[src/rtl/sprom_loader.sv]
// Packs a byte stream into data_width words and writes them to consecutive memory addresses.
// Latency: the write strobe comes one cycle after a word's last byte; each write adds one bubble cycle.
// Backpressure: in_ready is registered, is high only while collecting, and a stalled source is waited on indefinitely.
module sprom_loader #(
    parameter int addr_width = 8,
    parameter int data_width = 8,
    parameter int length     = 256
) (
    input  logic                  clock,
    input  logic                  reset,
    input  logic                  start,
    input  logic [addr_width-1:0] start_addr,
    input  logic [addr_width:0]   word_count,
    input  logic [7:0]            in_data,
    input  logic                  in_valid,
    output logic                  in_ready,
    output logic [addr_width-1:0] mem_addr,
    output logic [data_width-1:0] mem_data,
    output logic                  mem_we,
    output logic                  busy,
    output logic                  done,
    output logic                  error,
    output logic [7:0]            checksum
);
    localparam int                  bytes_per_word = data_width / 8;
    localparam int                  aw1            = addr_width + 1;
    localparam logic [1:0]          last_byte      = 2'(bytes_per_word - 1);
    localparam logic [addr_width:0] len_v          = aw1'(length);
    localparam logic [addr_width-1:0] last_addr    = addr_width'(length - 1);

    typedef enum logic [1:0] {IDLE, COLLECT, WRITE, DONE} state_t;

    state_t                state;
    logic [addr_width-1:0] cur_addr;
    logic [addr_width:0]   remaining;
    logic [1:0]            byte_idx;
    logic [data_width-1:0] word_buf;
    logic [data_width-1:0] word_next;
    logic                  xfer;

    assign xfer = in_valid && in_ready;

    // Current partial word with the incoming byte merged into its little-endian lane.
    always_comb begin
        word_next = word_buf;
        for (int b = 0; b < bytes_per_word; b++) begin
            if (2'(b) == byte_idx) begin
                word_next[b*8 +: 8] = in_data;
            end
        end
    end

    always_ff @(posedge clock) begin
        if (reset) begin
            state     <= IDLE;
            cur_addr  <= '0;
            remaining <= '0;
            byte_idx  <= '0;
            word_buf  <= '0;
            in_ready  <= 1'b0;
            mem_addr  <= '0;
            mem_data  <= '0;
            mem_we    <= 1'b0;
            busy      <= 1'b0;
            done      <= 1'b0;
            error     <= 1'b0;
            checksum  <= '0;
        end else begin
            case (state)
                IDLE, DONE: begin
                    if (start) begin
                        cur_addr  <= start_addr;
                        remaining <= word_count;
                        byte_idx  <= '0;
                        checksum  <= '0;
                        done      <= 1'b0;
                        error     <= 1'b0;
                        if ({1'b0, start_addr} >= len_v) begin
                            state <= DONE;
                            done  <= 1'b1;
                            error <= 1'b1;
                        end else if (word_count == '0) begin
                            state <= DONE;
                            done  <= 1'b1;
                        end else begin
                            state    <= COLLECT;
                            in_ready <= 1'b1;
                            busy     <= 1'b1;
                        end
                    end
                end
                COLLECT: begin
                    if (xfer) begin
                        checksum <= checksum + in_data;
                        word_buf <= word_next;
                        if (byte_idx == last_byte) begin
                            byte_idx <= '0;
                            state    <= WRITE;
                            in_ready <= 1'b0;
                            mem_we   <= 1'b1;
                            mem_addr <= cur_addr;
                            mem_data <= word_next;
                        end else begin
                            byte_idx <= byte_idx + 2'd1;
                        end
                    end
                end
                WRITE: begin
                    mem_we    <= 1'b0;
                    cur_addr  <= (cur_addr == last_addr) ? '0 : cur_addr + 1'b1;
                    remaining <= remaining - 1'b1;
                    if (remaining == aw1'(1)) begin
                        state <= DONE;
                        busy  <= 1'b0;
                        done  <= 1'b1;
                    end else begin
                        state    <= COLLECT;
                        in_ready <= 1'b1;
                    end
                end
                default: state <= IDLE;
            endcase
        end
    end
endmodule

[config.mk]
export PLATFORM = ihp-sg13g2
export DESIGN_NAME = sprom_loader
export DESIGN_NICKNAME = d
export VERILOG_FILES = /design/src/rtl/sprom_loader.sv
export SDC_FILE = /design/constraint.sdc
export NUM_CORES = 1
export LEC_CHECK = 0
export BUFFER_PORTS_ARGS = -buffer_cell sg13g2_buf_4
export CORE_MARGIN = 22
export CORE_UTILIZATION = 45
export CTS_CLUSTER_SIZE = 7
export DETAILED_ROUTE_END_ITERATION = 12
export PLACE_DENSITY = 0.79
export SYNTH_ARGS = -nofsm -noshare
export SYNTH_HDL_FRONTEND = slang
export SYNTH_SLANG_ARGS = --single-unit
[constraint.sdc]
create_clock -name clock -period 1.8 [get_ports clock]
set_input_delay 0.09 -clock clock [delete_from_list [all_inputs] [get_ports clock]]
set_output_delay 0.09 -clock clock [all_outputs]
set_load 0.05 [all_outputs]
**Yosys cells after proc, flatten, opt, wreduce, memory -nomap -nowiden**

Index checks and enable logic that the tools add are counted.

- $add $sub $neg: 4
- Equal/unequal tests: 11
- Multiplexer cells: 34
- Reduce and logical (&&, ||, !) cells: 17

Operators by type and width:

| kind | number |
|---|---|
| 8-bit 2-to-1 mux | 5 |
| 8-bit case mux with 2 select lines | 2 |
| 9-bit case mux with 2 select lines | 1 |
| 2-bit 2-to-1 mux | 8 |
| 3-bit AND reduction | 5 |
| 2-bit != test (second input constant) | 6 |
| 1-bit 2-to-1 mux | 11 |
| 9-bit by 1-bit == test with 1-bit output (second input constant) | 1 |
| 9-bit logical NOT | 1 |
| 9-bit 2-to-1 mux | 1 |
| 9-bit by 1-bit subtractor with 9-bit output (second input constant) | 1 |
| 8-bit by 1-bit adder with 8-bit output (second input constant) | 1 |
| 8-bit adder | 1 |
| 8-bit == test (second input constant) | 1 |
| 1-bit case mux with 2 select lines | 3 |
| 2-bit case mux with 3 select lines | 1 |
| 2-bit nonzero test | 3 |
| 5-bit AND reduction | 1 |
| 2-bit == test (second input constant) | 2 |
| 2-bit logical NOT | 2 |
| 2-bit case mux with 2 select lines | 1 |
| 2-bit AND reduction | 2 |
| 4-bit AND reduction | 1 |
| 1-bit case mux with 3 select lines | 1 |
| other kinds (4) | 4 |

- Bits in registers: 57
- Bits of input ports: 29
- Output and inout bits: 29
- Logic and storage cells: 78

**Depth between registers and ports, before layout**

- Depth after elaboration: 4
- Mapped depth: 9
- Depth with buffers taken out: 7

**Least setup slack after synthesis**

Ideal clock, no wire load.

- Kind: register to register
- Start point: register checksum[1]
- End point: register checksum[7]
- Setup time: 0.124 ns
- Data arrival time: 1.446 ns
- Required time: 1.676 ns
- Setup slack: 0.230 ns
- Cell stages (with the launch flop): 8
- Buffers on the path: 0
- Clock period less this slack: 1.570 ns
- Path through: dfrbpq_1 > a22oi_1 > o21ai_1 > a21oi_1 > nor4_2 > a21o_1 > a22oi_1 > or4_1

- Cells in the longest elaborated chain, start to end: 3

RTL lines:

| what | line | text |
|---|---|---|
| from (decl) | 23 | `output logic [7:0] checksum` |
| from (signal assigned) | 94 | `checksum <= checksum + in_data;` |
| 8-bit adder | 94 |  |
| 8-bit 2-to-1 mux | 93 | `if (xfer) begin` |
| 8-bit case mux with 2 select lines | 69 | `case (state)` |

No other way between the ends. The select of a mux whose other input is x is not followed.
A chain may end at the register's enable or synchronous reset.

**Worst setup path in the final report**

Ends and elaborated chain as after synthesis.

==> results.toml <==
[grt]
antenna_found_initial = 0
grt_first_pass_wirelength_mm = 16.9
grt_usage = 0.0638
gr-total-overflow = 0
first_global_vias = 2691
grt_max_degree = 9

[timing]
worstMarginPinSlew_ps = 368
hold_ws_ps = 40.4
report.final.slew_viol_count = 0
hold_viol = 0
rsz0062_at_grt = "false"
fin_crit_ps = 1540
max_freq_ghz = 0.650
fin_worst_skew_ps = 3.52
fin_crit_sh = 0.854
totalNegativeSetupSlack_ps = 0
drv_fanout = 0
slew_headroom = 0.853
setup-violations-final = 0

[critical_path]
rrSetupSlack_ps = 260
crit_path_max_fanout = 6
reg2reg_depth = 7
endpoint_kind = "flop"
r2r-end = "checksum[7]"
start_kind = "flop"
cp.arrival_ps = 1660
worstPathRequired_ps = 1930
r2r-start = "checksum[1]"
crit_type = "reg -> reg"

[final_layout]
fin_area_mm2 = 0.00654
drive_gt1_frac = 0.151
nets = 506
area_growth_pct = 26.2
antennaDiodeCount = 0
instances_no_fill = 482
n_fill_cell = 641

[floorplan]
ios = 58
start_util = 0.458
core_area_mm2 = 0.0113
n_tap_cell = 0
rows = 28
die_width_um = 151
die_area_mm2 = 0.0229
fp.dieH_um = 151

[synth]
ys_seq_area_frac = 0.463
syn_inst = 358
synth_top_cell_by_area = "dfrbpq_1"
syn-mean-instance-area_um2 = 14.5
synth_cell_types = 34
syn_area_mm2 = 0.00519
synthFlopType = "dfrbpq_1"
yosysWarnings = 1
synth_top_area_frac = 0.463
synth_area_leaders = "dfrbpq_1 46%, nand2_1 8.3%, o21ai_1 7.0%"
ys_ff_latch = 49

[detailed_routing]
routed_via_density = 5.75
drc_errors = 0
drtIter0Drc = 157
vias = 2773
ant_nets = 0
dr.pass1.iters = 4
totalWireLength_mm = 10.7
wl_per_cell_um = 22.2

[power_and_ir_drop]
leakage_nw = 329
peakVddDrop_v = 0.00476
power.density_mw_per_mm2 = 384

[status]
status = "completed"

[clocking]
clk_pin_slew_ps = 50
cts_setup_buffers = 0
cts_root_buf = "buf_4"
cts_buffers = 9
htree_levels = 3
insertion_delay_ps = 240
clockBufferDepth = 2
cts_tree = "built"
clock_sinks = 49

[place]
place_area_mm2 = 0.00636
gp_congestion = 0.533
dpl.cell_count = 465
io_buffers = 56
hpwl_mm = 8.47

[worst_hold_path]
min_from = "in_data[7]"
hold_depth = 3
worstHoldPathType = "in -> reg"
min_to = "mem_data[7]"

[run]
maxCapViolations = 0
synth_stat cells (6+ instances only):
cell type and instances:
nor2_1 38, nand3_1 8, nand2b_1 8, inv_1 13, nor3_1 9, a21oi_1 36
buf_1 18, o21ai_1 40, a22oi_1 16, dfrbpq_1 49, nor2b_1 6, nand2_1 59
a21o_1 6, a221oi_1 7
worst max-delay path, stage by stage, from the launching register on:
cell and delay [ps]:
dfrbpq_1 230, a22oi_1 100, o21ai_1 220, a21oi_1 130
nor4_2 290, a21o_1 180, a22oi_1 70, or4_1 200
sequential cells by signal, summed over array words and instances (netlist names):
register / flops
busy: 1
mem_data: 8
mem_we: 1
cur_addr: 8
state: 2
remaining: 9
checksum: 8
in_ready: 1
done: 1
byte_idx: 2
mem_addr: 8
how the worst max path moves through the flow:
stage	endpoint	start	slack, ps	cells after the start
global placement	checksum[7]	checksum[1]	350	7
detailed placement	checksum[7]	checksum[1]	300	7
floorplan	checksum[7]	checksum[1]	230	7
global route	checksum[7]	checksum[1]	170	7
finish	checksum[7]	checksum[1]	260	7
CTS	checksum[7]	checksum[1]	280	7
logic make-up after synthesis:
| logic type | Yosys count | synth area share |
|---|---|---|
| AOI/OAI and AO/OA | 105 | 0.201 |
| xor gates and xnor gates | 6 | 0.0168 |
| buffers and inverters | 34 | 0.0462 |
| DFF | 49 | 0.463 |
| muxes | 2 | 0.00700 |
| other | 2 | 0.00280 |
| and+or+nand+nor | 160 | 0.264 |
routing by layer:
layer / up-vias / track usage / part of all wire / wire length [µm]
Metal1: 1479 / - / - / -
Metal2: 1240 / 0.167 / 0.54 / 5730
Metal3: 54 / 0.0972 / 0.44 / 4740
Metal4: 0 / 0 / 0.021 / 220
Metal5: - / 0 / 0 / 0
per-stage QoR:
stage | setup WS (ps) | total power (W) | utilization
global route | 169 | 0.00262 | 0.578
finish | 262 | 0.00252 | 0.578
detailed placement | 298 | 0.00208 | 0.561
floorplan | 230 | 0.00193 | -
CTS | 283 | 0.00252 | 0.578
global placement | 346 | 0.00206 | 0.561
report_power, final:
group          total (W)  switching, W  internal, W
combinational   0.000439      0.000268     0.000171
clock           0.000449      0.000252     0.000196
sequential       0.00163     0.0000534      0.00157
total            0.00252      0.000574      0.00194
placed cells by master (no fill, tap or decap), types with 5 or more instances in the layout:
cell type and instances:
a21o_1 6, a21oi_1 36, a221oi_1 7, a22oi_1 16, and2_1 5, buf_1 21
buf_4 65, dfrbpq_1 49, inv_1 20, nand2_1 59, nand2b_1 8, nand3_1 8
nand4_1 5, nor2_1 38, nor2b_1 6, nor3_1 9, o21ai_1 40, or4_1 5
tiehi 49
timing repair:
action / in CTS / in global routing
resized for setup: 0 / 0
hold buffers: 1 / 0
hold endpoints to repair: 2 / 0
layout make-up:
type / instances / area (µm²) / share of cell area
timing repair buffer: 81 / 1010 / 0.154
tie: 50 / 363 / 0.0554
sequential: 49 / 2400 / 0.367
clock inverter: 7 / 38.1 / 0.00582
clock buffer: 9 / 131 / 0.0200
inverter: 13 / 70.8 / 0.0108
multi-input combinational: 273 / 2530 / 0.387
(Power assumes the default switching activity.)
